The PDK used here is IHP SG13G2 with a modified .lib file: the timing, capacitance and power values were changed, while the .lef, .gds and wire RC files are unchanged. All results below are for the modified .lib, and differ from what the original PDK gives.

### src/rtl/dlram_wr_control.sv
// Write-side sequencer for the two-bank downlink ping-pong RAM.
// Optional saturating drop counter output enabled by DLRAM_WR_DROP_CNT_EN.
module dlram_wr_control #(
  parameter int DATA_W     = 10,
  parameter int ADDR_W     = 7,
  parameter int FRAME_LEN  = 38,
  parameter int BANK0_BASE = 0,
  parameter int BANK1_BASE = 64
) (
  input  logic              clk,
  input  logic              Rst,
  input  logic              dinEn,
  input  logic [DATA_W-1:0] din,
  input  logic              frameSync,
  input  logic [1:0]        DlRAM_rd_state,
  output logic [1:0]        DlRAM_wr_state,
  output logic              wrRAMEn,
  output logic [ADDR_W-1:0] wrRAMAddr,
  output logic [DATA_W-1:0] wrRAMData,
  output logic              activeBank,
`ifdef DLRAM_WR_DROP_CNT_EN
  output logic              overflow,
  output logic [15:0]       dropCnt
`else
  output logic              overflow
`endif
);

  localparam int CNT_W = (FRAME_LEN > 1) ? $clog2(FRAME_LEN) : 1;

  typedef enum logic [1:0] {
    S_FILL0 = 2'd0,
    S_FILL1 = 2'd1,
    S_WAIT0 = 2'd2,
    S_WAIT1 = 2'd3
  } state_t;

  state_t            state;
  logic [CNT_W-1:0]  wrCnt;
  logic [1:0]        rdStatePrev;

  logic              bank;
  logic              filling;
  logic              last_word;
  logic [1:0]        rd_rise;
  logic [1:0]        release_req;
  logic [1:0]        set_req;
  logic [ADDR_W-1:0] bank_base;
  logic [ADDR_W-1:0] cnt_addr;

  always_comb begin
    bank        = (state == S_FILL1) || (state == S_WAIT1);
    filling     = (state == S_FILL0) || (state == S_FILL1);
    // Only a fresh rising edge releases a bank; a held-high level is stale.
    rd_rise     = DlRAM_rd_state & ~rdStatePrev;
    release_req = rd_rise & DlRAM_wr_state;
    last_word   = filling && dinEn && !frameSync &&
                  (wrCnt == CNT_W'(FRAME_LEN - 1));
    set_req     = '0;
    if (last_word) set_req[bank] = 1'b1;
    bank_base   = bank ? ADDR_W'(BANK1_BASE) : ADDR_W'(BANK0_BASE);
    cnt_addr    = frameSync ? '0 : ADDR_W'(wrCnt);
  end

  always_ff @(posedge clk) begin
    if (Rst) begin
      state          <= S_FILL0;
      wrCnt          <= '0;
      rdStatePrev    <= '0;
      DlRAM_wr_state <= '0;
      wrRAMEn        <= 1'b0;
      wrRAMAddr      <= '0;
      wrRAMData      <= '0;
      activeBank     <= 1'b0;
      overflow       <= 1'b0;
`ifdef DLRAM_WR_DROP_CNT_EN
      dropCnt        <= '0;
`endif
    end else begin
      rdStatePrev    <= DlRAM_rd_state;
      // Set takes priority over a same-cycle release.
      DlRAM_wr_state <= (DlRAM_wr_state & ~release_req) | set_req;
      wrRAMEn        <= 1'b0;
      overflow       <= 1'b0;
      unique case (state)
        S_FILL0, S_FILL1: begin
          if (dinEn) begin
            wrRAMEn   <= 1'b1;
            wrRAMAddr <= bank_base + cnt_addr;
            wrRAMData <= din;
            if (last_word) begin
              wrCnt      <= '0;
              activeBank <= ~bank;
              if (DlRAM_wr_state[~bank])
                state <= bank ? S_WAIT0 : S_WAIT1;
              else
                state <= bank ? S_FILL0 : S_FILL1;
            end else if (frameSync) begin
              wrCnt <= CNT_W'(1);
            end else begin
              wrCnt <= wrCnt + CNT_W'(1);
            end
          end else if (frameSync) begin
            wrCnt <= '0;
          end
        end
        S_WAIT0, S_WAIT1: begin
          if (dinEn) begin
            overflow <= 1'b1;
`ifdef DLRAM_WR_DROP_CNT_EN
            if (dropCnt != '1) dropCnt <= dropCnt + 16'd1;
`endif
          end
          if (!DlRAM_wr_state[bank])
            state <= bank ? S_FILL1 : S_FILL0;
        end
        default: state <= S_FILL0;
      endcase
    end
  end

endmodule
### config.mk
export PLATFORM = ihp-sg13g2
export DESIGN_NAME = dlram_wr_control
export DESIGN_NICKNAME = d
export VERILOG_FILES = /design/src/rtl/dlram_wr_control.sv
export SDC_FILE = /design/constraint.sdc
export NUM_CORES = 1
export LEC_CHECK = 0
export BUFFER_PORTS_ARGS = -buffer_cell sg13g2_buf_2
export CORE_ASPECT_RATIO = 1.1
export CORE_MARGIN = 30
export CORE_UTILIZATION = 50
export CTS_CLUSTER_DIAMETER = 40
export DETAILED_ROUTE_END_ITERATION = 8
export GPL_ROUTABILITY_DRIVEN = 0
export HOLD_SLACK_MARGIN = 0.06
export LIB_FILES = /design/modified/sg13g2_stdcell_typ_1p20V_25C.lib
export MAX_ROUTING_LAYER = Metal4
export PLACE_DENSITY_LB_ADDON = 0.2
export SLEW_MARGIN = 20
export SYNTH_ARGS = -nofsm -noshare
export SYNTH_HDL_FRONTEND = slang
export SYNTH_SLANG_ARGS = --single-unit
### constraint.sdc
create_clock -name clk -period 1.43 [get_ports clk]
set_input_delay 0.143 -clock clk [delete_from_list [all_inputs] [get_ports clk]]
set_output_delay 0.143 -clock clk [all_outputs]
set_load 0.01 [all_outputs]
### ihp-sg13g2_excerpts/config.mk
# Excerpt of ihp-sg13g2/config.mk
# A value set with ?= is a default, which the design's own settings replace.
export DONT_USE_CELLS += \
sg13g2_lgcp_1 \
sg13g2_sighold \
sg13g2_slgcp_1 \
sg13g2_dfrbp_2
export CORE_MARGIN ?= 17.5
export PLACE_DENSITY ?= 0.65
export MIN_ROUTING_LAYER    ?= Metal2
export MAX_ROUTING_LAYER    ?= Metal5
### ihp-sg13g2_excerpts/tech.lef
# Excerpt of ihp-sg13g2/lef/sg13g2_tech.lef
LAYER Metal2
  TYPE ROUTING ;
  DIRECTION VERTICAL ;
  PITCH 0.48 ;
  WIDTH 0.20 ;
END Metal2
LAYER Metal3
  TYPE ROUTING ;
  DIRECTION HORIZONTAL ;
  PITCH 0.42 ;
  WIDTH 0.20 ;
END Metal3
LAYER Metal4
  TYPE ROUTING ;
  DIRECTION VERTICAL ;
  PITCH 0.48 ;
  WIDTH 0.20 ;
END Metal4
LAYER Metal5
  TYPE ROUTING ;
  DIRECTION HORIZONTAL ;
  PITCH 0.42 ;
  WIDTH 0.20 ;
END Metal5
# Excerpt of ihp-sg13g2/lef/sg13g2_stdcell.lef
SITE CoreSite
  CLASS CORE ;
  SIZE 0.48 BY 3.78 ;
END CoreSite
### ihp-sg13g2_excerpts/setRC.tcl
# Excerpt of ihp-sg13g2/setRC.tcl
# kohm/um and pF/um, for estimates until the routed wires are extracted.
set_layer_rc -layer Metal2 -resistance 2.53519E-03 -capacitance 1.69121E-04
set_layer_rc -layer Metal3 -resistance 1.54329E-03 -capacitance 1.82832E-04
set_layer_rc -layer Metal4 -resistance 6.31424E-04 -capacitance 1.66454E-04
set_layer_rc -layer Metal5 -resistance 6.84051E-04 -capacitance 8.57431E-05
set_wire_rc -signal -resistance 2.07259E-03 -capacitance 1.73072E-04
set_wire_rc -clock -resistance 2.48603E-03 -capacitance 1.44812E-04
### ihp-sg13g2_excerpts/modified/cells.lib
/* modified .lib: these are not the original PDK's values */
/* Excerpt of the modified library that the flow read. Cells: for some kinds of gate, the type with
   the most instances after synthesis. Some cells of the worst setup path after layout are included.
   Delay tables are given for some arcs of that path, cut to the rows and columns near its slews and
   loads. Of an arc's conditions, only those that set its delay on the path are kept. Further tables
   are examples, with their first few index points only. Other cells, attributes and tables are
   omitted. */
/* /design/modified/sg13g2_stdcell_typ_1p20V_25C.lib (modified) */
library (sg13g2_stdcell_typ_1p20V_25C) {
  delay_model : table_lookup;
  capacitive_load_unit (1,pf);
  leakage_power_unit : "1pW";
  time_unit : "1ns";
  voltage_unit : "1V";
  nom_voltage : 1.2;
  power_lut_template (POWER_7x7ds1) {
    variable_1 : input_transition_time;
    variable_2 : total_output_net_capacitance;
  }
  lu_table_template (TIMING_DELAY_7x7ds1) {
    variable_1 : input_net_transition;
    variable_2 : total_output_net_capacitance;
  }
  power_lut_template (passive_POWER_7x1ds1) {
    variable_1 : input_transition_time;
  }
  cell (sg13g2_a21oi_1) {
    area : 9.072;
    cell_leakage_power : 100.74;
    pin (Y) {
      direction : "output";
      function : "!((A1*A2)+B1)";
      max_capacitance : 0.3;
      timing () {
        related_pin : "A1";
        timing_sense : negative_unate;
        timing_type : combinational;
        cell_rise (TIMING_DELAY_7x7ds1) {
          index_1 ("0.0186, 0.0966, 0.174");
          index_2 ("0.001, 0.0234");
          values ( \
            "0.0450338, 0.171555", \
            "0.0697419, 0.202716", \
            "0.0832671, 0.228914" \
          );
        }
      }
      internal_power () {
        related_pin : "B1";
        rise_power (POWER_7x7ds1) {
          index_1 ("0.0186, 0.0966");
          index_2 ("0.001, 0.0234, 0.039");
          values ( \
            "0.00171973, 0.00206285, 0.0020312", \
            "0.00167415, 0.00187201, 0.00190884" \
          );
        }
      }
    }
    pin (A1) {
      direction : "input";
      capacitance : 0.002381;
    }
    pin (A2) {
      direction : "input";
      capacitance : 0.0024091;
    }
    pin (B1) {
      direction : "input";
      capacitance : 0.00227385;
    }
  }
  cell (sg13g2_and2_1) {
    area : 9.072;
    cell_leakage_power : 121.097;
    pin (X) {
      direction : "output";
      function : "(A*B)";
      max_capacitance : 0.3;
      timing () {
        related_pin : "A";
        timing_sense : positive_unate;
        timing_type : combinational;
        cell_rise (TIMING_DELAY_7x7ds1) {
          index_1 ("0.0186, 0.0966");
          index_2 ("0.001, 0.0234, 0.039");
          values ( \
            "0.0861867, 0.175607, 0.232421", \
            "0.128033, 0.218719, 0.275434" \
          );
        }
      }
    }
    pin (A) {
      direction : "input";
      capacitance : 0.00223745;
    }
    pin (B) {
      direction : "input";
      capacitance : 0.00223179;
    }
  }
  cell (sg13g2_buf_1) {
    area : 7.2576;
    cell_leakage_power : 112.523;
    pin (X) {
      direction : "output";
      function : "A";
      max_capacitance : 0.3;
      timing () {
        related_pin : "A";
        timing_sense : positive_unate;
        timing_type : combinational;
        cell_rise (TIMING_DELAY_7x7ds1) {
          index_1 ("0.0186, 0.0966");
          index_2 ("0.001, 0.0234");
          values ( \
            "0.0616291, 0.142991", \
            "0.102888, 0.185043" \
          );
        }
      }
    }
    pin (A) {
      direction : "input";
      capacitance : 0.00215022;
    }
  }
  cell (sg13g2_dfrbpq_1) {
    area : 48.9888;
    cell_leakage_power : 459.464;
    pin (Q) {
      direction : "output";
      function : "IQ";
      max_capacitance : 0.3;
      timing () {
        related_pin : "CLK";
        timing_sense : non_unate;
        timing_type : rising_edge;
        cell_rise (TIMING_DELAY_7x7ds1) {
          index_1 ("0.0186, 0.0966, 0.174");
          index_2 ("0.001, 0.0234");
          values ( \
            "0.214147, 0.303532", \
            "0.26562, 0.355792", \
            "0.300786, 0.390793" \
          );
        }
      }
    }
    pin (CLK) {
      direction : "input";
      capacitance : 0.00265889;
      internal_power () {
        rise_power (passive_POWER_7x1ds1) {
          index_1 ("0.0186, 0.0966");
          values ( \
            "0.00762229, 0.00735574" \
          );
        }
      }
    }
    pin (D) {
      direction : "input";
      capacitance : 0.00136284;
    }
    pin (RESET_B) {
      direction : "input";
      capacitance : 0.00488319;
    }
    ff (IQ,IQN) {
      clear : "RESET_B'";
      clocked_on : "CLK";
      next_state : "D";
    }
  }
  cell (sg13g2_inv_1) {
    area : 5.4432;
    cell_leakage_power : 74.9738;
    pin (Y) {
      direction : "output";
      function : "!(A)";
      max_capacitance : 0.3;
      timing () {
        related_pin : "A";
        timing_sense : negative_unate;
        timing_type : combinational;
        cell_rise (TIMING_DELAY_7x7ds1) {
          index_1 ("0.0186, 0.0966, 0.174");
          index_2 ("0.001, 0.0234");
          values ( \
            "0.0220042, 0.0908397", \
            "0.0426217, 0.136296", \
            "0.0529215, 0.172302" \
          );
        }
      }
    }
    pin (A) {
      direction : "input";
      capacitance : 0.00278143;
    }
  }
  cell (sg13g2_mux2_1) {
    area : 18.144;
    cell_leakage_power : 431.093;
    pin (X) {
      direction : "output";
      function : "(!S*A0)+(S*A1)";
      max_capacitance : 0.3;
      timing () {
        related_pin : "A0";
        timing_sense : positive_unate;
        timing_type : combinational;
        cell_rise (TIMING_DELAY_7x7ds1) {
          index_1 ("0.0186, 0.0966, 0.174");
          index_2 ("0.001, 0.0234");
          values ( \
            "0.112756, 0.213546", \
            "0.163441, 0.264706", \
            "0.197932, 0.300472" \
          );
        }
      }
    }
    pin (A0) {
      direction : "input";
      capacitance : 0.00214102;
    }
    pin (A1) {
      direction : "input";
      capacitance : 0.00222115;
    }
    pin (S) {
      direction : "input";
      capacitance : 0.00388874;
    }
  }
  cell (sg13g2_nand2_1) {
    area : 7.2576;
    cell_leakage_power : 66.6214;
    pin (Y) {
      direction : "output";
      function : "!(A*B)";
      max_capacitance : 0.3;
      internal_power () {
        related_pin : "B";
        rise_power (POWER_7x7ds1) {
          index_1 ("0.0186, 0.0966, 0.174");
          index_2 ("0.001, 0.0234, 0.039");
          values ( \
            "0.00168797, 0.00181564, 0.00179428", \
            "0.00155596, 0.00169785, 0.00170234", \
            "0.00165664, 0.00164448, 0.00167659" \
          );
        }
      }
    }
    pin (A) {
      direction : "input";
      capacitance : 0.00216445;
    }
    pin (B) {
      direction : "input";
      capacitance : 0.00223359;
    }
  }
  cell (sg13g2_nand4_1) {
    area : 10.8864;
    pin (Y) {
      direction : "output";
      function : "!(A*B*C*D)";
      max_capacitance : 0.3;
      timing () {
        related_pin : "C";
        timing_sense : negative_unate;
        timing_type : combinational;
        cell_fall (TIMING_DELAY_7x7ds1) {
          index_1 ("0.0186, 0.0966, 0.174");
          index_2 ("0.001, 0.0234");
          values ( \
            "0.0696869, 0.22626", \
            "0.0922592, 0.25265", \
            "0.108031, 0.27559" \
          );
        }
      }
    }
    pin (A) {
      direction : "input";
      capacitance : 0.00215327;
    }
    pin (B) {
      direction : "input";
      capacitance : 0.00225775;
    }
    pin (C) {
      direction : "input";
      capacitance : 0.0022718;
    }
    pin (D) {
      direction : "input";
      capacitance : 0.00224951;
    }
  }
  cell (sg13g2_nor2_1) {
    area : 7.2576;
    cell_leakage_power : 92.8743;
    pin (Y) {
      direction : "output";
      function : "!(A+B)";
      max_capacitance : 0.3;
    }
    pin (A) {
      direction : "input";
      capacitance : 0.00218929;
    }
    pin (B) {
      direction : "input";
      capacitance : 0.00210172;
    }
  }
  cell (sg13g2_nor2b_1) {
    area : 9.072;
    pin (Y) {
      direction : "output";
      function : "!(A+!B_N)";
      max_capacitance : 0.3;
      timing () {
        related_pin : "B_N";
        timing_sense : positive_unate;
        timing_type : combinational;
        cell_rise (TIMING_DELAY_7x7ds1) {
          index_1 ("0.0966, 0.174, 0.3294");
          index_2 ("0.001, 0.0234");
          values ( \
            "0.122298, 0.274903", \
            "0.147307, 0.300122", \
            "0.182886, 0.336624" \
          );
        }
      }
    }
    pin (A) {
      direction : "input";
      capacitance : 0.00210491;
    }
    pin (B_N) {
      direction : "input";
      capacitance : 0.00163147;
    }
  }
  cell (sg13g2_o21ai_1) {
    area : 9.072;
    cell_leakage_power : 164.632;
    pin (Y) {
      direction : "output";
      function : "!((A1+A2)*B1)";
      max_capacitance : 0.3;
      timing () {
        related_pin : "B1";
        timing_sense : negative_unate;
        timing_type : combinational;
        when : "(!A1 * A2)";
        cell_rise (TIMING_DELAY_7x7ds1) {
          index_1 ("0.0186, 0.0966, 0.174");
          index_2 ("0.001, 0.0234, 0.039");
          values ( \
            "0.0330262, 0.130867, 0.19675", \
            "0.0629899, 0.185543, 0.252858", \
            "0.0787655, 0.231147, 0.303976" \
          );
        }
      }
    }
    pin (A1) {
      direction : "input";
      capacitance : 0.00337155;
    }
    pin (A2) {
      direction : "input";
      capacitance : 0.0033406;
    }
    pin (B1) {
      direction : "input";
      capacitance : 0.00320963;
    }
  }
  cell (sg13g2_or2_1) {
    area : 9.072;
    cell_leakage_power : 144.768;
    pin (X) {
      direction : "output";
      function : "(A+B)";
      max_capacitance : 0.3;
    }
    pin (A) {
      direction : "input";
      capacitance : 0.00167875;
    }
    pin (B) {
      direction : "input";
      capacitance : 0.00156204;
    }
  }
  cell (sg13g2_or4_1) {
    area : 14.5152;
    pin (X) {
      direction : "output";
      function : "(A+B+C+D)";
      max_capacitance : 0.3;
      timing () {
        related_pin : "C";
        timing_sense : positive_unate;
        timing_type : combinational;
        cell_fall (TIMING_DELAY_7x7ds1) {
          index_1 ("0.0966, 0.174, 0.3294");
          index_2 ("0.001, 0.0234");
          values ( \
            "0.159248, 0.231689", \
            "0.176982, 0.250131", \
            "0.205199, 0.280823" \
          );
        }
      }
    }
    pin (A) {
      direction : "input";
      capacitance : 0.00175974;
    }
    pin (B) {
      direction : "input";
      capacitance : 0.00169806;
    }
    pin (C) {
      direction : "input";
      capacitance : 0.00167579;
    }
    pin (D) {
      direction : "input";
      capacitance : 0.00161996;
    }
  }
  cell (sg13g2_tiehi) {
    area : 7.2576;
    cell_leakage_power : 99.8737;
    pin (L_HI) {
      direction : "output";
      function : "1";
    }
  }
  cell (sg13g2_xor2_1) {
    area : 14.5152;
    cell_leakage_power : 267.985;
    pin (X) {
      direction : "output";
      function : "(A^B)";
      max_capacitance : 0.3;
      timing () {
        related_pin : "A";
        timing_sense : non_unate;
        timing_type : combinational;
        cell_rise (TIMING_DELAY_7x7ds1) {
          index_1 ("0.0186, 0.0966");
          index_2 ("0.001, 0.0234, 0.039");
          values ( \
            "0.0681224, 0.221174, 0.325998", \
            "0.101314, 0.25957, 0.364735" \
          );
        }
      }
    }
    pin (A) {
      direction : "input";
      capacitance : 0.00419405;
    }
    pin (B) {
      direction : "input";
      capacitance : 0.003749;
    }
  }
}
Results with the modified .lib:
# Word-level counts from Yosys, hierarchy flattened
# Cells that the tools add are included.
totals:
  reg_bits: 32
  inputBits: 16
  output_inout_bits: 22
  wordCells: 69
classes:
  addsub: 2
  order_cmp: 3
  n_eq_ne: 7
  muxes: 22
  bitwise_logic: 9
  reduce_logical: 17
op_table:
  columns: ["operator", "n"]
  rows:
  - ["6-bit two-way mux", 5]
  - ["2-bit two-way mux", 5]
  - ["1-bit two-way mux", 9]
  - ["2-bit OR reduction", 4]
  - ["7-bit by 6-bit adder with 7-bit output", 1]
  - ["7-bit two-way mux", 1]
  - ["6-bit by 1-bit adder with 6-bit output, second input constant", 1]
  - ["2-bit AND", 3]
  - ["6-bit equality test, second input constant", 1]
  - ["2-bit inequality test, second input constant", 3]
  - ["3-bit AND reduction", 2]
  - ["2-bit equality test, second input constant", 2]
  - ["1-bit logical AND", 4]
  - ["1-bit by 2-bit less-than comparator with 1-bit output, second input constant", 2]
  - ["2-bit NOT", 2]
  - ["2-bit case mux with 2 select lines", 1]
  - ["2-bit AND reduction", 2]
  - ["1-bit NOT", 3]
  - ["2-bit by 1-bit equality test with 1-bit output, second input constant", 1]
  - ["2-bit logical NOT", 1]
  - ["1-bit logical OR", 2]
  - ["2-bit bitwise OR", 1]
  - ["2-bit nonzero test", 1]
  - ["1-bit demux with 1-bit select", 1]
  - ["2 further kinds", 2]

# Longest topological paths before layout
depth:
  ltp_word: 9
  ltp_mapped: 5
  depth_no_buf: 4

# Worst setup path after synthesis
# Ideal clock, no wire load.
synth_timing:
  path_type: "register to register"
  start: "reg state[1]"
  end: "reg DlRAM_wr_state[0]"
  setup_time_ns: 0.182
  t_arrival_ns: 0.792
  required_time_ns: 1.248
  path_slack_ns: 0.457
  stages_incl_launch_ff: 6
  cell_sequence: "dfrbpq_1 -> nor2b_2 -> buf_8 -> nand4_1 -> or4_1 -> o21ai_1"
synth_between:
  elab_chain_len: 8
  elab_cells_between_ends: 15
  classes_between: "order compare: 2; eq/ne: 2; mux: 3; bitwise: 1; reduce/logical: 7"
synth_rtl:
  columns: ["item", "line_no", "rtl"]
  rows:
  - ["start: declaration", "38", "state_t state;"]
  - ["start signal: assignment", "95", "state <= bank ? S_WAIT0 : S_WAIT1;"]
  - ["start signal: assignment", "97", "state <= bank ? S_FILL0 : S_FILL1;"]
  - ["start signal: assignment", "115", "state <= bank ? S_FILL1 : S_FILL0;"]
  - ["2-bit by 1-bit equality test with 1-bit output / 2-bit equality test (equally long branches)", "52, 53", null]
  - ["1-bit logical OR", "52", "bank = (state == S_FILL1) || (state == S_WAIT1);"]
  - ["1-bit by 2-bit less-than comparator with 1-bit output (implied by the code) / 1-bit greater-or-equal comparator (equally long branches)", "60", "if (last_word) set_req[bank] = 1'b1;"]
  - ["1-bit logical AND (implied by the code)", "60", null]
  - ["1-bit two-way mux (implied by the code)", "60", null]
  - ["1-bit demux with 1-bit select", "60", null]
  - ["2-bit two-way mux *", "60", null]
  - ["2-bit bitwise OR *", "82", "DlRAM_wr_state <= (DlRAM_wr_state & ~release_req) | set_req;"]
  - ["end signal: assignment", "82", null]
  - ["end: declaration", "16", "output logic [1:0] DlRAM_wr_state,"]
# Mark *: on every way between the ends. The rest lies on a longest branch, timed or not.
# A chain may end at the register's enable or synchronous reset.

# Worst setup path after layout
layout_timing:
  start: "reg wrCnt[2]"
  end: "reg state[0]"
layout_between:
  elab_chain_len: 4
layout_rtl:
  columns: ["item", "line_no", "rtl"]
  rows:
  - ["start: declaration", "39", "logic [CNT_W-1:0] wrCnt;"]
  - ["start signal: assignment", "101", "wrCnt <= wrCnt + CNT_W'(1);"]
  - ["6-bit equality test", "58", "(wrCnt == CNT_W'(FRAME_LEN - 1));"]
  - ["1-bit logical AND", "57", "last_word = filling && dinEn && !frameSync &&"]
  - ["2-bit inequality test (no line)", null, null]
  - ["3-bit AND reduction (no line)", null, null]
# No other way between the ends.

# The excerpt's cells in the synthesized netlist
synth_cell_usage:
  columns: ["cell", "n", "area_um2"]
  rows:
  - ["nand2_1", 35, 254.0]
  - ["dfrbpq_1", 32, 1567.6]
  - ["a21oi_1", 20, 181.4]
  - ["buf_1", 7, 50.8]
  - ["nor2_1", 6, 43.5]
  - ["nand4_1", 5, 54.4]
  - ["o21ai_1", 5, 45.4]
  - ["inv_1", 5, 27.2]
  - ["nor2b_1", 4, 36.3]
  - ["mux2_1", 3, 54.4]
  - ["or2_1", 3, 27.2]
  - ["or4_1", 2, 29.0]
  - ["xor2_1", 2, 29.0]
  - ["and2_1", 2, 18.1]
  - ["tiehi", 1, 7.3]
  - ["other types (10)", 23, 266.7]
  - ["all cells", 155, 2692.5]

# Cell delays on the worst setup path of the routed design
# With extracted wires. A load is pins plus wire; the timer also models wire resistance, so a delay can differ from the table's value at that load.
layout_launch:
  path_type: "register to register"
  launch_clk_at_ns: 0.2740
layout_arcs:
  columns: ["cell", "arc", "edges", "wire_delay_in_ns", "in_slew_ns", "load_pF", "arc_delay_ns", "t_out_ns"]
  rows:
  - ["dfrbpq_1", "CLK -> Q", "rise -> rise", 0.0000, 0.0449, 0.0189, 0.3029, 0.5770]
  - ["nor2b_1", "B_N -> Y", "rise -> rise", 0.0002, 0.1153, 0.0118, 0.2020, 0.7791]
  - ["nand4_1", "C -> Y", "rise -> fall", 0.0001, 0.1340, 0.0128, 0.1865, 0.9657]
  - ["or4_1", "C -> X", "fall -> fall", 0.0001, 0.1565, 0.0144, 0.2167, 1.1825]
  - ["o21ai_1", "B1 -> Y", "fall -> rise", 0.0001, 0.0661, 0.0035, 0.0638, 1.2464]
layout_capture:
  t_arrival_ns: 1.2464
  required_time_ns: 1.5271
  path_slack_ns: 0.2807

Results with the modified .lib:
==> flow_summary.ini <==
[outcome]
status = finished, final reports clean

[clock_tree]
cts_sinks = 32
cts_tree = built
root_buffer = buf_4
cts-hold-fix-buffers = 12
clk_latency_ns = 0.28
post_cts_resized = 0
clockBufferDepth = 2
cts_buffers = 9
cts_setup_buffers = 0
clk_pin_slew_worst_paths_ns = 0.05
htree_levels = 3

[routing]
wl_per_cell_um = 22.21
drt_first_iter_violations = 54
route.metal4.wl_um = 223
ant_nets = 0
wl_metal3_mm = 2.161
vias = 1291
drt-total-wl_mm = 5.486
wl_metal2_mm = 3.101
drtPass1Iterations = 4
vias_per_cell = 5.227
route.detailed.drc = 0

[yosys]
syn_inst = 155
synthTopCellsByCount = 35 x nand2_1, 32 x dfrbpq_1, 20 x a21oi_1
yosys_warnings = 1
synth.area.top_cells = dfrbpq_1 58%, nand2_1 9.4%, a21oi_1 6.7%, nand4_1 2.0%, mux2_1 2.0%
synthMostInstantiatedCell = nand2_1
ys.flop_type = dfrbpq_1
ys_ff_latch = 32
ys_types = 25
syn_area_mm2 = 0.002693
ys_seq_area_share_pct = 58.22
synth_top_cell_by_area = dfrbpq_1
syn-mean-instance-area_um2 = 17.37
synth_top_cell_area_share_pct = 58.22

[final_layout]
final_util_pct = 68.14
antenna_cells = 0
register_area_mm2 = 0.001568
nFillCells = 262
multi_input_area_mm2 = 0.001016
final_cells = 247
nNetsFinal = 265
drive_above_1_share_pct = 20.24
area_growth_pct = 33.15

[global_route]
grt_use_total_pct = 6.032
grt_max_degree = 9
grt_pass1_wl_mm = 8.467
grt_antenna_before_repair = 0
grt_pass1_vias = 1299
globalRouteOverflowTotal = 0

[floorplan]
rows = 20
pin_count = 38
die-area_mm2 = 0.01780
core_region_area_mm2 = 0.005262
tap_cells = 0
start_util_pct = 51.17
die_h_um = 137.0
die_w_um = 130.0

[power]
p_comb_share_pct = 7.6
power_density_mw_per_mm2 = 382.3
p_int_mw = 1.118
clockPowerShare_pct = 29.9
pwr-share-seq_pct = 62.5
p_leak_nw = 181.2
power.switching_mw = 0.2530
swShare_pct = 18.45
peakVddDrop_mv = 2.247

[run]
drv_cap = 0

[sta]
setup_violations = 0
final.min_clock_period_ns = 1.149
finalClockSkew_ns = 0.004906
finalHoldViolCount = 0
period_share_pct = 80.37
drv_slew = 0
tns_ns = 0
drv_fanout = 0
slew_headroom_pct = 92.84
tightestPinTransition_ns = 0.1796
fmax_ghz = 0.8701
fin_hold_ws_ns = 0.07066
rsz0062_at_grt = false

[placed_design]
portBuffers = 37
dp_hpwl_mm = 4.264
dp.cells = 226

[critical_path]
setup.worst_path.start_class = flip-flop
cp.required_ns = 1.53
path_max_fanout = 5
worstSetupPathType = flip-flop to flip-flop
cp-end-kind = flip-flop
worstPathArrival_ns = 1.25

[worst_hold_path]
hold_path.class = input pin to flip-flop
[cells by family (layout without fill, tap and decap cells)]
kind of cell	count (synthesis)	in the layout	synth area share [%]
mux	3	3	2.022
flops	32	32	58.22
compound gates	26	26	8.826
other cells	1	32	0.2695
simple gates	78	78	25.81
buf+inv	13	74	3.774
xor+xnor	2	2	1.078
[sequential cells by signal, summed over array words and instances, names as in the netlist]
signal	cells
wrRAMAddr	7
overflow	1
wrRAMData	10
activeBank	1
wrRAMEn	1
DlRAM_wr_state	2
state	2
rdStatePrev	2
wrCnt	6
[cell usage in the layout (no fill, tap or decap), types with 2 or more instances in the layout]
master	Yosys	layout
a21oi_1	20	20
and2_1	2	2
buf_1	7	11
buf_2	0	37
buf_4	0	9
dfrbpq_1	32	32
dlygate4sd3_1	0	12
inv_1	5	5
mux2_1	3	3
nand2_1	35	35
nand2b_1	4	4
nand3_1	5	5
nand3b_1	4	4
nand4_1	5	5
nor2_1	6	6
nor2b_1	4	4
nor2b_2	2	2
nor3_1	3	3
o21ai_1	5	5
or2_1	3	3
or4_1	2	2
tiehi	1	32
xor2_1	2	2
[per-layer routing]
metal,share of wire (%),global-route usage [%],vias up
Metal3,39,5.935,31
Metal1,-,-,698
Metal2,57,12.19,562
Metal4,4.1,0,0
Metal5,0,-,-
[final timing paths]
path         depth (start not counted)      endpoint  slack, ns         start
max                                  4      state[0]       0.28      wrCnt[2]
max reg2reg                          4      state[0]       0.28      wrCnt[2]
min                                  2  wrRAMAddr[5]       0.07           Rst
min reg2reg                          2  wrRAMAddr[0]       0.37  wrRAMAddr[0]
[stage by stage]
| stage | area [µm²] | total power, mW | setup slack (ns) |
|---|---|---|---|
| floorplan | 2918 | 0.9116 | 0.4567 |
| global placement | 3259 | 0.9471 | 0.3793 |
| detailed placement | 3259 | 0.9511 | 0.3219 |
| CTS | 3585 | 1.384 | 0.2828 |
| global route | 3585 | 1.429 | 0.2187 |
| finish | 3585 | 1.371 | 0.2807 |
[power groups by stage]
stage | clock (mW) | sequential (mW) | combinational (mW)
floorplan | 0 | 0.870 | 0.0421
global placement | 0 | 0.867 | 0.0805
detailed placement | 0 | 0.868 | 0.0830
CTS | 0.425 | 0.857 | 0.102
global route | 0.457 | 0.857 | 0.115
finish | 0.410 | 0.857 | 0.104
[critical path: stages (launching register included)]
cell	delay, ns
dfrbpq_1	0.30
nor2b_1	0.20
nand4_1	0.19
or4_1	0.22
o21ai_1	0.06
[area by class of cell]
class,count,area share (%)
sequential,32,43.72
multi-input combinational,109,28.34
timing repair buffer,60,17.05
tie,32,6.478
clock buffer,9,3.644
inverter,5,0.7591
No activity file was read; power rests on OpenSTA's default activity.
